<file path="config.mk">
export PLATFORM = asap7
export DESIGN_NAME = iob_fp_div
export DESIGN_NICKNAME = d
export VERILOG_FILES = /design/src/rtl/iob_fp_div_pkg.sv /design/src/rtl/iob_fp_round.sv /design/src/rtl/iob_fp_special.sv /design/src/rtl/iob_fp_div.sv
export SDC_FILE = /design/constraint.sdc
export NUM_CORES = 1
export LEC_CHECK = 0
export BUFFER_PORTS_ARGS = -buffer_cell BUFx3_ASAP7_75t_R
export CAP_MARGIN = 40
export CORE_ASPECT_RATIO = 0.75
export CORE_MARGIN = 2
export CORE_UTILIZATION = 50
export CORNER = TC
export CTS_BUF_LIST = BUFx2_ASAP7_75t_R
export DETAILED_ROUTE_END_ITERATION = 10
export HOLD_SLACK_MARGIN = 3.0
export PLACE_DENSITY = 0.81
export SLEW_MARGIN = 15
export SYNTH_ARGS = -nofsm -noshare
export SYNTH_HDL_FRONTEND = slang
export SYNTH_SLANG_ARGS = --single-unit
export TNS_END_PERCENT = 1
</file>
<file path="constraint.sdc">
# times in ps, capacitances in fF
create_clock -name clk_i -period 1100 [get_ports clk_i]
set_input_delay 0 -clock clk_i [delete_from_list [all_inputs] [get_ports clk_i]]
set_output_delay 0 -clock clk_i [all_outputs]
set_load 2 [all_outputs]
</file>
<file path="src/rtl/iob_fp_div_pkg.sv">
// Shared floating-point package: format widths, bias, rounding extra bits,
// divider FSM state type and canonical Inf / zero / NaN encodings.
package iob_fp_div_pkg;

  localparam int DATA_W = 32;
  localparam int EXP_W  = 8;
  localparam int MAN_W  = DATA_W - EXP_W;        // mantissa including hidden bit
  localparam int FRAC_W = MAN_W - 1;             // stored fraction bits
  localparam int BIAS   = (1 << (EXP_W - 1)) - 1;
  localparam int EXTRA  = 3;                     // guard, round, sticky
  localparam int ITER   = MAN_W + EXTRA + 1;     // quotient bits produced
  localparam int Q_W    = ITER;
  localparam int RND_W  = MAN_W + EXTRA;         // mantissa + GRS fed to rounding
  localparam int EXPS_W = EXP_W + 2;             // signed working exponent
  localparam int CNT_W  = $clog2(ITER);

  typedef enum logic [1:0] {
    ST_IDLE  = 2'd0,
    ST_DIV   = 2'd1,
    ST_NORM  = 2'd2,
    ST_ROUND = 2'd3
  } state_t;

  function automatic logic [DATA_W-1:0] fp_inf(input logic sign);
    return {sign, {EXP_W{1'b1}}, {FRAC_W{1'b0}}};
  endfunction

  function automatic logic [DATA_W-1:0] fp_zero(input logic sign);
    return {sign, {(DATA_W-1){1'b0}}};
  endfunction

  function automatic logic [DATA_W-1:0] fp_qnan();
    return {1'b0, {EXP_W{1'b1}}, 1'b1, {(FRAC_W-1){1'b0}}};
  endfunction

endpackage

</file>
<file path="src/rtl/iob_fp_round.sv">
// Round-to-nearest-even on {exponent, mantissa+GRS}, then exponent range
// check: saturate to Inf on overflow, flush to signed zero on underflow.
module iob_fp_round
  import iob_fp_div_pkg::*;
(
  input  logic                     sign,
  input  logic signed [EXPS_W-1:0] exponent,
  input  logic [RND_W-1:0]         mantissa,
  output logic [DATA_W-1:0]        res,
  output logic                     overflow,
  output logic                     underflow
);

  localparam logic signed [EXPS_W-1:0] EXP_MAX = EXPS_W'((1 << EXP_W) - 1);
  localparam logic signed [EXPS_W-1:0] EXP_MIN = '0;

  logic [MAN_W-1:0]         mant;
  logic                     guard;
  logic                     round_bit;
  logic                     sticky;
  logic                     round_up;
  logic [MAN_W:0]           mant_r;
  logic [MAN_W-1:0]         mant_n;
  logic signed [EXPS_W-1:0] exp_n;
  logic                     unused_hidden;

  assign mant      = mantissa[RND_W-1 -: MAN_W];
  assign guard     = mantissa[EXTRA-1];
  assign round_bit = mantissa[EXTRA-2];
  assign sticky    = mantissa[0];

  // Round, renormalise a carry-out, then classify the final exponent.
  always_comb begin
    round_up  = guard & (round_bit | sticky | mant[0]);
    mant_r    = {1'b0, mant} + {{MAN_W{1'b0}}, round_up};
    mant_n    = mant_r[MAN_W-1:0];
    exp_n     = exponent;
    if (mant_r[MAN_W]) begin
      mant_n = mant_r[MAN_W:1];
      exp_n  = exponent + EXPS_W'(1);
    end
    overflow  = 1'b0;
    underflow = 1'b0;
    res       = {sign, exp_n[EXP_W-1:0], mant_n[FRAC_W-1:0]};
    if (exp_n >= EXP_MAX) begin
      res      = fp_inf(sign);
      overflow = 1'b1;
    end else if (exp_n <= EXP_MIN) begin
      res       = fp_zero(sign);
      underflow = 1'b1;
    end
  end

  // Hidden bit is implicit in the packed format.
  assign unused_hidden = mant_n[MAN_W-1];

endmodule

</file>
<file path="src/rtl/iob_fp_special.sv">
// Operand classifier (NaN / Inf / zero). Only built when
// IOB_FP_DIV_SPECIAL_EN is defined; subnormals are not reported as zero.
`ifdef IOB_FP_DIV_SPECIAL_EN
module iob_fp_special
  import iob_fp_div_pkg::*;
(
  input  logic [DATA_W-1:0] op,
  output logic              is_nan,
  output logic              is_inf,
  output logic              is_zero
);

  logic exp_ones;
  logic exp_zero;
  logic frac_zero;
  logic unused_sign;

  assign exp_ones    = &op[DATA_W-2 -: EXP_W];
  assign exp_zero    = ~|op[DATA_W-2 -: EXP_W];
  assign frac_zero   = ~|op[FRAC_W-1:0];
  assign unused_sign = op[DATA_W-1];

  assign is_nan  = exp_ones & ~frac_zero;
  assign is_inf  = exp_ones & frac_zero;
  assign is_zero = exp_zero & frac_zero;

endmodule
`endif

</file>
<file path="src/rtl/iob_fp_div.sv">
// Iterative floating-point divider: restoring mantissa division, one
// quotient bit per cycle, start/done handshake.
// Handshake: start_i is accepted only while busy_o=0 (state IDLE); busy_o
// rises the cycle after acceptance and falls together with the one-cycle
// done_o pulse; res_o and the flags are held until the next done_o.
// Optional feature macro: IOB_FP_DIV_SPECIAL_EN (NaN/Inf/zero handling on a
// one-cycle path). Without it every operand takes the normal path with the
// hidden bit forced to 1 and exception_o stays 0.
module iob_fp_div
  import iob_fp_div_pkg::*;
(
  input  logic              clk_i,
  input  logic              rst_n_i,
  input  logic              start_i,
  input  logic [DATA_W-1:0] op_a_i,
  input  logic [DATA_W-1:0] op_b_i,
  output logic              busy_o,
  output logic              done_o,
  output logic [DATA_W-1:0] res_o,
  output logic              overflow_o,
  output logic              underflow_o,
  output logic              exception_o,
  output state_t            dbg_state_o
);

  state_t                   state;
  logic [CNT_W-1:0]         cnt;
  logic                     sign_r;
  logic signed [EXPS_W-1:0] exp_r;
  logic [MAN_W:0]           rem_r;
  logic [MAN_W-1:0]         div_r;
  logic [Q_W-1:0]           q_r;
  logic [RND_W-1:0]         norm_r;

  logic                     sign_start;
  logic signed [EXPS_W-1:0] exp_start;
  logic [MAN_W:0]           rem_sub;
  logic                     rem_ge;
  logic [Q_W-1:0]           q_norm;
  logic [RND_W-1:0]         norm_next;
  logic [DATA_W-1:0]        rnd_res;
  logic                     rnd_ovf;
  logic                     rnd_unf;

  assign dbg_state_o = state;

  assign sign_start = op_a_i[DATA_W-1] ^ op_b_i[DATA_W-1];
  assign exp_start  = $signed({2'b00, op_a_i[DATA_W-2 -: EXP_W]})
                    - $signed({2'b00, op_b_i[DATA_W-2 -: EXP_W]})
                    + $signed(EXPS_W'(BIAS));

  // Restoring step: the remainder always stays below twice the divisor.
  assign rem_ge  = rem_r >= {1'b0, div_r};
  assign rem_sub = rem_r - {1'b0, div_r};

  // Quotient lies in (0.5, 2): at most one left shift normalises it.
  assign q_norm    = q_r[Q_W-1] ? q_r : {q_r[Q_W-2:0], 1'b0};
  assign norm_next = {q_norm[Q_W-1:2], (|q_norm[1:0]) | (|rem_r)};

  iob_fp_round u_round (
    .sign      (sign_r),
    .exponent  (exp_r),
    .mantissa  (norm_r),
    .res       (rnd_res),
    .overflow  (rnd_ovf),
    .underflow (rnd_unf)
  );

`ifdef IOB_FP_DIV_SPECIAL_EN
  logic              a_nan, a_inf, a_zero;
  logic              b_nan, b_inf, b_zero;
  logic              spec_hit;
  logic              spec_exc;
  logic [DATA_W-1:0] spec_res;
  logic              spec_r;
  logic              spec_exc_r;
  logic [DATA_W-1:0] spec_res_r;

  iob_fp_special u_spec_a (.op(op_a_i), .is_nan(a_nan), .is_inf(a_inf), .is_zero(a_zero));
  iob_fp_special u_spec_b (.op(op_b_i), .is_nan(b_nan), .is_inf(b_inf), .is_zero(b_zero));

  // Special-operand result selection, in priority order.
  always_comb begin
    spec_hit = 1'b1;
    spec_exc = 1'b0;
    spec_res = fp_zero(sign_start);
    if (a_nan | b_nan | (a_zero & b_zero) | (a_inf & b_inf)) begin
      spec_res = fp_qnan();
      spec_exc = 1'b1;
    end else if (b_zero) begin
      spec_res = fp_inf(sign_start);
      spec_exc = 1'b1;
    end else if (a_inf) begin
      spec_res = fp_inf(sign_start);
    end else if (a_zero | b_inf) begin
      spec_res = fp_zero(sign_start);
    end else begin
      spec_hit = 1'b0;
    end
  end
`endif

  // Control FSM, iteration counter, divider datapath and output registers.
  always_ff @(posedge clk_i or negedge rst_n_i) begin
    if (!rst_n_i) begin
      state       <= ST_IDLE;
      cnt         <= '0;
      sign_r      <= 1'b0;
      exp_r       <= '0;
      rem_r       <= '0;
      div_r       <= '0;
      q_r         <= '0;
      norm_r      <= '0;
      busy_o      <= 1'b0;
      done_o      <= 1'b0;
      res_o       <= '0;
      overflow_o  <= 1'b0;
      underflow_o <= 1'b0;
      exception_o <= 1'b0;
`ifdef IOB_FP_DIV_SPECIAL_EN
      spec_r      <= 1'b0;
      spec_exc_r  <= 1'b0;
      spec_res_r  <= '0;
`endif
    end else begin
      done_o <= 1'b0;
      case (state)
        ST_IDLE: begin
          if (start_i) begin
            sign_r <= sign_start;
            exp_r  <= exp_start;
            rem_r  <= {2'b01, op_a_i[FRAC_W-1:0]};
            div_r  <= {1'b1, op_b_i[FRAC_W-1:0]};
            q_r    <= '0;
            cnt    <= '0;
            busy_o <= 1'b1;
`ifdef IOB_FP_DIV_SPECIAL_EN
            spec_r     <= spec_hit;
            spec_exc_r <= spec_exc;
            spec_res_r <= spec_res;
            state      <= spec_hit ? ST_ROUND : ST_DIV;
`else
            state  <= ST_DIV;
`endif
          end
        end
        ST_DIV: begin
          rem_r <= rem_ge ? (rem_sub << 1) : (rem_r << 1);
          q_r   <= {q_r[Q_W-2:0], rem_ge};
          cnt   <= cnt + CNT_W'(1);
          if (cnt == CNT_W'(ITER - 1)) begin
            state <= ST_NORM;
          end
        end
        ST_NORM: begin
          norm_r <= norm_next;
          cnt    <= '0;
          if (!q_r[Q_W-1]) begin
            exp_r <= exp_r - EXPS_W'(1);
          end
          state <= ST_ROUND;
        end
        ST_ROUND: begin
          res_o       <= rnd_res;
          overflow_o  <= rnd_ovf;
          underflow_o <= rnd_unf;
          exception_o <= 1'b0;
`ifdef IOB_FP_DIV_SPECIAL_EN
          if (spec_r) begin
            res_o       <= spec_res_r;
            overflow_o  <= 1'b0;
            underflow_o <= 1'b0;
            exception_o <= spec_exc_r;
          end
`endif
          done_o <= 1'b1;
          busy_o <= 1'b0;
          state  <= ST_IDLE;
        end
        default: state <= ST_IDLE;
      endcase
    end
  end

endmodule

</file>
# ---- Yosys cells after proc, flatten, opt, wreduce, memory -nomap -nowiden
# Index checks and enable logic that the tools add are counted.
dict set report word_totals {
  register_bits 158
}
dict set report classes {
  add_sub_neg 7
  magnitude_cmp 3
  n_eq_ne 7
  n_mux 24
  bitwise 5
  n_reduce_logical 13
}
# cell count
set ops {}
lappend ops {{$mux W31} 2}
lappend ops {{$mux W28} 2}
lappend ops {{$pmux W28 S2} 1}
lappend ops {{$mux W25} 2}
lappend ops {{$pmux W25 S2} 1}
lappend ops {{$mux W10} 3}
lappend ops {{$add A24 B1 Y25} 1}
lappend ops {{$ge A25 B24 Y1} 1}
lappend ops {{$reduce_or A25 Y1} 1}
lappend ops {{$sub A24 B24 Y24} 1}
lappend ops {{$mux W23} 1}
lappend ops {{$pmux W10 S2} 1}
lappend ops {{$pmux W5 S3} 1}
lappend ops {{$add A10 B2 Y10 const B} 1}
lappend ops {{$add A9 B8 Y10 const B} 1}
lappend ops {{$ge A10 B9 Y1 const B} 1}
lappend ops {{$le A10 B1 Y1 const B} 1}
lappend ops {{$reduce_and A2 Y1} 5}
lappend ops {{$sub A10 B2 Y10 const B} 1}
lappend ops {{$sub A8 B8 Y9} 1}
lappend ops {{$pmux W2 S4} 1}
lappend ops {{$ne A2 B2 Y1 const B} 3}
lappend ops {{$reduce_bool A2 Y1} 3}
lappend ops {{$add A5 B1 Y5 const B} 1}
lappend ops {{other kinds (14)} 22}

# ---- Depth between registers and ports, before layout
# Gate-level depths: netlist of run 1.
dict set report logic_depth {
  depth_word 8
  mapped_depth 12
  ltp_nobuf 11
}

# ---- By module
# A second synthesis of run 1 with hierarchy kept.
dict set report unflattened {
  hier_cells 1219
  hier_area_um2 165.118
}
# module instances cells_per_inst area_per_inst_um2
set modules_own_cells {}
lappend modules_own_cells {iob_fp_div 1 1072 147.797}
lappend modules_own_cells {iob_fp_round 1 147 17.321}

# ---- Worst setup path before layout of run 1
# No wires, ideal clock.
dict set report synth_path {
  kind {register -> register}
  startpoint {reg norm_r[5]}
  endpoint {reg res_o[17]}
  setup_ps 20.9
  t_arrival_ps 444.4
  required_time_ps 1079.1
  setup_slack_ps 634.7
  path_stages_with_launch 12
  path_buffers 2
  synth_period_minus_slack_ps 465.3
  cell_sequence {DFFASRHQNx1 -> OR4x2 -> OR3x2 -> OR3x1 -> BUFx6f -> OR3x1 -> XNOR2x1 -> OA211x2 -> AOI211x1 -> AND3x2 -> BUFx6f -> AO32x2}
}
dict set report synth_via {
  elab_chain_len 5
  elab_cells_between_ends 7
  classes_between {add/sub (1); order compare (2); mux (4)}
}
# item line
set synth_lines {}
lappend synth_lines {{start: declaration} iob_fp_div.sv:33} ;# logic [RND_W-1:0] norm_r;
lappend synth_lines {{start signal: assignment} iob_fp_div.sv:156} ;# norm_r <= norm_next;
lappend synth_lines {{$add A24 B1 Y25 (*)} iob_fp_round.sv:35} ;# mant_r = {1'b0, mant} + {{MAN_W{1'b0}}, round_up};
lappend synth_lines {{$mux W10} iob_fp_round.sv:38} ;# if (mant_r[MAN_W]) begin
lappend synth_lines {{$le A10 B1 Y1} iob_fp_round.sv:48} ;# end else if (exp_n <= EXP_MIN) begin
lappend synth_lines {{$mux W31} iob_fp_round.sv:48}
lappend synth_lines {{$mux W31 (*)} iob_fp_round.sv:45} ;# if (exp_n >= EXP_MAX) begin
lappend synth_lines {{end signal: assignment} iob_fp_div.sv:164} ;# res_o <= rnd_res;
lappend synth_lines {{end: declaration} iob_fp_div.sv:19} ;# output logic [DATA_W-1:0] res_o,
# Every way passes the cells marked *; elsewhere a longest branch is shown, timed or not.
# A chain may end at the register's enable or synchronous reset.

# ---- Worst setup path after layout of run 1
dict set report layout_path {
  startpoint {reg state[1], in the netlist dbg_state_o[1]}
  endpoint {reg exp_r[8]}
}
dict set report layout_via {
  elab_chain_len 3
  elab_cells_between_ends 7
  classes_between {eq/ne (3); mux (1); reduce/logical (3)}
}
# item line
set layout_lines {}
lappend layout_lines {{start: declaration} iob_fp_div.sv:26} ;# state_t state;
lappend layout_lines {{start signal: assignment} iob_fp_div.sv:106} ;# state <= ST_IDLE;
lappend layout_lines {{start signal: assignment} iob_fp_div.sv:143} ;# state <= ST_DIV;
lappend layout_lines {{start signal: assignment} iob_fp_div.sv:152} ;# state <= ST_NORM;
lappend layout_lines {{$eq A2 B2 Y1 / $logic_not A2 Y1 (equally long branches)} iob_fp_div.sv:127} ;# case (state)
lappend layout_lines {{$ne A2 B2 Y1 (no line) / $reduce_bool A2 Y1 (equally long branches)} -}
lappend layout_lines {{$reduce_and A3 Y1 (no line)} -}
lappend layout_lines {{end signal: assignment} iob_fp_div.sv:131} ;# exp_r <= exp_start;
lappend layout_lines {{end signal: assignment} iob_fp_div.sv:159} ;# exp_r <= exp_r - EXPS_W'(1);
lappend layout_lines {{end: declaration} iob_fp_div.sv:29} ;# logic signed [EXPS_W-1:0] exp_r;
# Parallel ways exist; a longest one is shown, timed or not.

==> results of run 1 <==
-- sequential cells by signal, indices dropped and copies added, names as in the netlist, 2 cells and up --
register,count
rem_r,25
res_o,32
exp_r,10
norm_r,27
dbg_state_o,2
cnt,5
q_r,28
div_r,24
-- path summary, 6_finish.rpt --
kind,to,slack (ps),start
max,exp_r[8],554,dbg_state_o[1]
min,exp_r[8],9,op_b_i[30]
max reg2reg,exp_r[8],554,dbg_state_o[1]
min reg2reg,res_o[30],54,res_o[30]
max in group asynchronous,res_o[26],995,rst_n_i
min in group asynchronous,rem_r[13],14,rst_n_i
-- per-stage QoR --
step,setup slack [ps],instances,power [mW]
after global placement,582,1429,0.915
final,554,1736,1.09
after floorplan,635,1276,0.862
after CTS,559,1724,1.07
after detailed placement,573,1429,0.924
after global routing,539,1736,1.12
-- cells by family (layout without fill, tap and decap cells) --
logic type / Yosys count / after routing / share of synthesized area (%)
XOR/XNOR: 84 / 84 / 8.72
adder cells (fa/ha/maj): 14 / 14 / 1.24
flip-flops: 158 / 158 / 38.7
buffers and inverters: 228 / 578 / 7.86
other: 2 / 159 / 0.0566
AO/OA/AOI/OAI: 336 / 336 / 25.6
AND/OR/NAND/NOR: 297 / 297 / 17.8
-- worst max-delay path: cells and delay by family (launching register included) --
| family | cells | cell delay [ps] |
|---|---|---|
| and+or+nand+nor | 3 | 135 |
| buffers and inverters | 3 | 96 |
| AOI/OAI and AO/OA | 2 | 134 |
| DFF | 1 | 149 |
-- layout make-up --
cell class	instances	share of cell area, %
inverters	162	3.69
repair buffers	385	15.6
multi-input cells	731	43.0
well taps	110	1.67
tie cells	159	3.62
flip-flops and latches	158	31.2
clock buffers	18	0.684
clock inverters	13	0.502
-- cells in the final DEF, fill, tap and decap left out, drive strengths merged, types with 15 or more instances in the layout --
cell type	instances
AO221	15
AO22	18
OA211	45
AND3	48
AOI21	15
TIEHI	158
NAND2	65
AND2	53
OR3	48
BUF	403
NOR2	20
OAI21	26
OR4	15
OA21	34
AO21	98
INV	175
XNOR2	70
DFFASRHQN	158
AO32	50
OR2	18
-- routing by layer --
metal	track usage [%]	part of all wire [%]	wire length, um	up-vias
M3	18.0	48	1730	1030
M6	0	0	0	0
M7	0	0	0	-
M4	2.93	14	510	90
M2	22.5	36	1300	6822
M5	2.00	2.6	93	0
M1	-	-	-	4733
-- where the power goes --
part / internal (mW) / total (mW) / switching [mW]
clock: 0.0210 / 0.0843 / 0.0633
combinational: 0.401 / 0.714 / 0.313
sequential: 0.217 / 0.291 / 0.0742
total: 0.639 / 1.09 / 0.450
==> run metrics, run 1 <==
post-layout util=63.8%; synth warn=1; min Tclk post-route=between 500 and 600 ps; pin count of the biggest net entering global routing=104; Worst Hold Path Cells=7; Worst setup SP type=flop; Arrival @ worst endpoint=618 ps; prevailing post-synth register cell=DFFASRHQNx1; Hold Crit Class=in -> reg; # DRC=0; H-tree depth=4; final hold violations=0; Crit Path Max Fanout=36; PD cells=5680 nW/um^2; largest area contributor in the netlist=DFFASRHQNx1; synthesized instance count=between 1000 and 1500; most numerous cell in the Yosys netlist=INVx1; Max Slew Vio Count=0; WHS=8.91 ps; top post-synthesis cells by count=INVx1, DFFASRHQNx1, AO21x1; leakage power=145 nW; # IOs=106; worst r2r path cells=8; CP Data Required Time=1172 ps; drt initial violations=about 420; most used cell, CP=INVx1; placed inst area=169 sq um; crit end category=flop; CTS root buffer=BUFx2; clock tree buffer depth=2; post-CTS setup buffers=0; CP Cell Sequence=INVx1 > AND2x2 > AO21x1 > AND4x1 > INVx1 > OA211x2 > INVx1 > OR3x1; Rows=55; grt total ovfl=0; CTS Buf Count=17; first-pass GRT wire length=5750 um; DP HPWL=approximately 2500 um; sequential fraction of the synthesis area=38.7%; part of the cycle the worst path needs=49.7%; TNS Setup=0 ps; dominant cells by area after synthesis=DFFASRHQNx1, XNOR2x2, AO21x1; final instance area=~190 sq um; vias in the first global route=approximately 11000; share of cells above drive strength 1=a little over two fifths; RSZ-0062 raised after global routing=false; final setup vio count=0; Setup Crit Path Kind=reg -> reg; CTS tree=done; Avg Inst Size Synth=0.138 sq um; Wirelength per Cell=2.09 um; fill count=approximately 1500; Die ar.=~470 sq um; chip height=19.2 um; initial core utilization=between 50% and 60%; #FFs+latches synth=approximately 160; slowest stage delay, CP=149 ps; footprint of the multi-input gates=82.5 sq um; Worst path slowest cell=DFFASRHQNx1; Reg clk slew, reported paths=40 ps; synth-to-layout area growth=24.1%; drt first pass iters=4; antenna-violating nets left=0; nets=1682; via count=12675; Tot GR Track Use=a little under a tenth; synthesized area=between 150 and 200 sq um; max-cap viol count=0; IO Port Bufs=~100; worst relative slew slack=27.1%; distinct cell type count of the synthesized netlist=47; Antenna Cells=0; clk sinks=158; hold_buf cts=264; Core ar.=301 sq um; status=completed; Max Freq=1.83 GHz; actual slew at the worst max-slew pin=around 230 ps; clock latency at the later pin of the worst-skew pair=93 ps; register area=59.9 sq um; ys async rst share=100%; Final Routed Wirelength=3630 um; Yosys top cell area share=38.7%; Final GP Congestion=just under 0.6; Die X=24.3 um; Worst Skew=11.1 ps; VDD IR max=0.00266 V; Vias/cell=around 7.3
No activity file was read; power rests on OpenSTA's default activity.
==> run 2, diff against run 1 <==
- clock period: 1100 -> 570 ps (I/O delays scaled with it)
==> run 2 against run 1 <==
Net effect: via count rose by 0.73%; routed wire length fell by 1.5%; clock skew fell by 1.0 ps; global-route usage fell by 0.17 points; clock power rose by 120%; count of clock-buffer cells in the layout fell by 1; fmax rose by 5.9%; the run now ends with hold timing unresolved; combinational power rose by 92%; total power rose by 94%.
==> run metrics, run 2 (same netlist as run 1, synthesis figures left out) <==
top layer in use=M5; Crit Path Max Fanout=20 (-44%); CP Data Required Time=640 ps (-532 ps); DP HPWL=2430 um (-2.0%); wire length on M2=1290 um (-0.46%); TNS Setup=0 ps (unchanged); min Tclk post-route=516 ps (-30.7 ps); # IOs=106 (unchanged); clock latency at the later pin of the worst-skew pair=92 ps (about the same); drt initial violations=298 (-29%); worst relative slew slack=33.0% (+5.9 points); PD cells=10900 nW/um^2 (+92%); Setup Crit Path Kind=reg -> reg; first-pass GRT wire length=5620 um (-2.3%); chip height=19.2 um (unchanged); actual slew at the worst max-slew pin=214 ps (-18.9 ps); leakage power=146 nW (+1.0%); drt first pass iters=4 (unchanged); part of the cycle the worst path needs=90.5% (+41 points); max-cap viol count=0 (unchanged); share of cells above drive strength 1=44.0% (+0.28 points); clk sinks=158 (unchanged); Worst Skew=10.1 ps (-1.02 ps); Wirelength per Cell=2.05 um (-2.0%); synth-to-layout area growth=25.5%; Vias/cell=7.32 (+0.27%); placed insts=1434 (+0.35%); crit end category=flop; Final GP Congestion=0.563 (-4.1%); CTS Buf Count=17 (unchanged); Tot GR Track Use=9.11% (-0.17 points); final setup vio count=0 (unchanged); r2r setup slk=54 ps (-499 ps); Final Routed Wirelength=3580 um (-1.5%); antenna-violating nets left=0 (unchanged); CTS root buffer=BUFx2; grt total ovfl=0 (unchanged); Max Freq=1.94 GHz (+5.9%); WHS=-1.59 ps (-10.5 ps); pin count of the biggest net entering global routing=86 (-17%); largest registers=res_o x32, q_r x28, norm_r x27; failing checks=hold timing; status=finished, violations left; # DRC=0 (unchanged); hold_buf cts=266 (+0.76%); Rows=55 (unchanged); initial core utilization=51.4% (unchanged); via count=12768 (+0.73%); post-CTS setup buffers=0 (unchanged); Reg clk slew, reported paths=46 ps (+6 ps); Core ar.=301 sq um (unchanged); Worst setup SP type=flop; fill count=1544 (+2.8%); nets=1689 (+0.42%); M4 wire len=483 um (-5.3%); Post-Layout Cell Count=1744 (+0.46%); vias in the first global route=11279 (-1.3%); VDD IR max=0.00436 V (+64%); max reg flops=32 (unchanged); commonest non-fill, non-tap cells in the layout=BUFx2, INVx1, DFFASRHQNx1, TIEHIx1, BUFx3; Die ar.=467 sq um (unchanged); clock tree buffer depth=2 (unchanged); H-tree depth=4 (unchanged); Die X=24.3 um (unchanged); Arrival @ worst endpoint=585 ps (-33 ps); final hold violations=2 (+2); Max Slew Vio Count=0 (unchanged); Antenna Cells=0 (unchanged); Top reg by flops=res_o; CTS tree=done; Hold Crit Class=in -> async; most common cell after layout, fill and taps aside=BUFx2; WL M3=1720 um (-0.63%); RSZ-0062 raised after global routing=false; IO Port Bufs=104 (unchanged)
==> run 2: cell types whose count changed in the layout (fill, tap and decap cells not counted) <==
| cell | delta |
|---|---|
| INVx2 | -4 |
| INVx6 | +1 |
| BUFx3 | +5 |
| INVx5 | -1 |
| BUFx2 | +3 |
| CKINVDCx6p67 | +3 |
| INVx3 | -2 |
| CKINVDCx8 | +1 |
| BUFx6f | -2 |
| INVx4 | +2 |
| CKINVDCx5p33 | +2 |
==> run 2: final timing paths <==
kind / from / to / depth (start not counted)
max: norm_r[5] / res_o[19] / 9
max reg2reg: norm_r[5] / res_o[19] / 9
min in group clk_i: op_a_i[26] / exp_r[4] / 7
min reg2reg: res_o[30] / res_o[30] / 1
min: rst_n_i / exp_r[6] / 6
max in group asynchronous: rst_n_i / q_r[27] / 6
==> run 2: metrics by stage <==
step                      power, mW  instance area, sq um  utilization [%]  worst slack, ps
after floorplan                1.66                   161                -              105
after global placement         1.76                   170             56.4             75.5
after detailed placement       1.78                   170             56.4             66.0
after CTS                      2.09                   193             64.2             56.9
after global routing           2.18                   194             64.5             39.1
final                          2.12                   194             64.5             54.2
==> run 2: area by class of cell <==
cell class	count	area [sq um]	share of cell area, %
multi-input cells	731	82.5	42.5
flip-flops and latches	158	59.9	30.9
repair buffers	392	30.4	15.7
inverters	162	7.09	3.65
tie cells	159	6.95	3.58
well taps	110	3.21	1.65
clock inverters	15	2.78	1.44
clock buffers	17	1.24	0.639
==> run 2: report_power, final <==
group | leakage, nW | internal [mW] | switching, mW
clock network | 3.08 | 0.0474 | 0.140
registers | 25.2 | 0.419 | 0.143
logic | 118 | 0.772 | 0.596
total | 146 | 1.24 | 0.878
==> run 2: critical path, cell delays in order (launching register included) <==
cell         delay [ps]
DFFASRHQNx1          76
OR4x2                60
OR3x2                47
OR3x1                41
OR3x1                39
XNOR2x1              27
OA211x2              43
AOI211x1             39
AND3x2               66
AO32x2               45
==> run 2: metal layers <==
metal / vias to the layer above / global-route usage (%)
M1: 4749 / -
M2: 6979 / 21.9
M3: 954 / 18.3
M4: 86 / 2.56
M5: 0 / 1.67
M6: 0 / 0
M7: - / 0
==> run 3, diff against run 2 <==
- PLACE_DENSITY: 0.81 -> unset
- PLACE_DENSITY_LB_ADDON: unset -> 0.25
==> run 3 against run 2 <==
Net effect: the flow now finishes without violations; clock skew increased by 0.21 ps; setup slack gained 1.9 ps; via count is 2.2% lower; sequential cell count unchanged; die area unchanged; routed wire length decreased by 1.9%; largest power group unchanged.
==> run metrics, run 3 (same netlist as run 1, synthesis figures left out) <==
status=completed; synth-to-layout area growth=24.8%; switching power=0.864 mW (-1.6%); overall power=2.10 mW (-0.78%); CTS Buf Count=17 (unchanged); Wirelength per Cell=2.02 um (-1.8%); Hold Crit Class=in -> async; final instance area=193 sq um (-0.58%); placed inst area=170 sq um (about the same); first-pass GRT wire length=5620 um (+0.16%); clock tree buffer depth=2 (unchanged); min Tclk post-route=514 ps (-1.91 ps); Antenna Cells=0 (unchanged); vias in the first global route=11300 (+0.19%); CTS tree=done; Max Slew Vio Count=0 (unchanged); part of the cycle the worst path needs=90.1% (-0.34 points); largest registers=res_o x32, q_r x28, norm_r x27; drt initial violations=421 (+41%); r2r setup slk=56 ps (+2 ps); fill count=1560 (+1.0%); Arrival @ worst endpoint=583 ps (-3 ps); Tot GR Track Use=9.06% (-0.055 points); CTS root buffer=BUFx2; Worst setup SP type=flop; hold_buf cts=266 (unchanged); TNS Setup=0 ps (unchanged); DP HPWL=2400 um (-1.5%); grt total ovfl=0 (unchanged); M3 usage=17.5% (-0.81 points); leakage power=145 nW (-0.38%); Die ar.=467 sq um (unchanged); Top reg by flops=res_o; share of cells above drive strength 1=43.9% (-0.069 points); Core ar.=301 sq um (unchanged); WHS=5.67 ps (+7.27 ps); final hold violations=0 (-2); RSZ-0062 raised after global routing=false; clock network fraction of design power=8.5% (-0.3 points); # DRC=0 (unchanged); Worst Skew=10.3 ps (+0.209 ps); Int Pwr=1.24 mW (-0.20%); CP Data Required Time=639 ps (about the same); most common cell after layout, fill and taps aside=BUFx2; clock latency at the later pin of the worst-skew pair=92 ps (about the same); antenna-violating nets left=0 (unchanged); worst r2r path cells=9 (unchanged); Die X=24.3 um (unchanged); nets=1687 (-0.12%); PD cells=10900 nW/um^2 (-0.21%); Rows=55 (unchanged); M4 usage=2.87% (+0.31 points); # IOs=106 (unchanged); via count=12481 (-2.2%); Sw Share=41.1% (-0.34 points); chip height=19.2 um (unchanged); VDD IR max=0.00445 V (+2.2%); Reg power frac=26.6% (about the same); final setup vio count=0 (unchanged); clk sinks=158 (unchanged); Comb power frac=64.9% (+0.3 points); Reg clk slew, reported paths=48 ps (+2 ps); post-CTS setup buffers=0 (unchanged); IO Port Bufs=104 (unchanged); worst relative slew slack=34.9% (+1.9 points); Setup Crit Path Kind=reg -> reg; max-cap viol count=0 (unchanged); Worst R2R End=res_o[21]; crit end category=flop; Final GP Congestion=0.568 (+0.85%); commonest non-fill, non-tap cells in the layout=BUFx2, INVx1, DFFASRHQNx1, TIEHIx1, BUFx3; pin count of the biggest net entering global routing=81 (-5.8%); Final Routed Wirelength=3510 um (-1.9%); actual slew at the worst max-slew pin=208 ps (-6.05 ps); H-tree depth=4 (unchanged); global routing's busiest layer=M2; initial core utilization=51.4% (unchanged); Worst R2R Start=norm_r[5]; M2 Usage GRT=22.2% (+0.29 points); Max Freq=1.95 GHz (+0.37%); Vias/cell=7.16 (-2.1%); max reg flops=32 (unchanged); drt first pass iters=4 (unchanged); Crit Path Max Fanout=20 (unchanged)
==> run 3: cell count changes in the layout (fill, tap and decap cells not counted), sizes merged <==
cell     previous run  this run
INV               171       175
BUF               409       407
CKINVDC             6         2
==> run 3: final cells by class <==
| cell class | count | area, sq um | share of cell area [%] |
|---|---|---|---|
| Inverter | 162 | 7.09 | 3.67 |
| Tie cell | 159 | 6.95 | 3.60 |
| Sequential cell | 158 | 59.9 | 31.0 |
| Multi-Input combinational cell | 731 | 82.5 | 42.7 |
| Clock buffer | 17 | 1.24 | 0.642 |
| Tap cell | 110 | 3.21 | 1.66 |
| Clock inverter | 15 | 1.82 | 0.945 |
| Timing Repair Buffer | 390 | 30.3 | 15.7 |
==> run 3: metrics by stage <==
stage                     utilization [%]  cells  setup slack, ps
after floorplan                         -   1276              105
after global placement               56.4   1433             74.3
after detailed placement             56.4   1433             66.5
after CTS                            63.9   1731             58.5
after global routing                 64.2   1742             41.3
final                                64.2   1742             56.1
==> run 3: how the worst max path moves through the flow <==
stage                      endpoint  slack (ps)  startpoint
after floorplan           res_o[17]         105   norm_r[5]
after global placement    res_o[19]          74   norm_r[5]
after detailed placement  res_o[21]          67   norm_r[5]
after CTS                 res_o[21]          59   norm_r[5]
after global routing      res_o[21]          41   norm_r[3]
final                     res_o[21]          56   norm_r[5]
==> run 3: routing by layer <==
| metal | vias up | wire (um) | part of all wire [%] |
|---|---|---|---|
| M7 | - | 0 | 0 |
| M6 | 0 | 0 | 0 |
| M1 | 4744 | - | - |
| M5 | 0 | 83 | 2.4 |
| M4 | 84 | 441 | 13 |
| M2 | 6830 | 1360 | 39 |
| M3 | 823 | 1620 | 46 |
==> run 3: critical path: stages (launching register included) <==
cell and delay [ps]:
DFFASRHQNx1 75, OR4x2 60, OR3x2 47, OR3x1 42
OR3x1 40, XNOR2x1 27, OA211x2 43, AOI211x1 39
AND3x2 67, AO32x2 44
==> run 3: power groups by stage <==
stage          Sequential [mW]  Clock, mW  Combinational (mW)
5_1_grt                  0.567      0.190                1.42
6_report                 0.559      0.179                1.36
3_3_place_gp             0.566          0                1.21
4_1_cts                  0.557      0.180                1.35
3_5_place_dp             0.567          0                1.22
2_1_floorplan            0.516          0                1.15
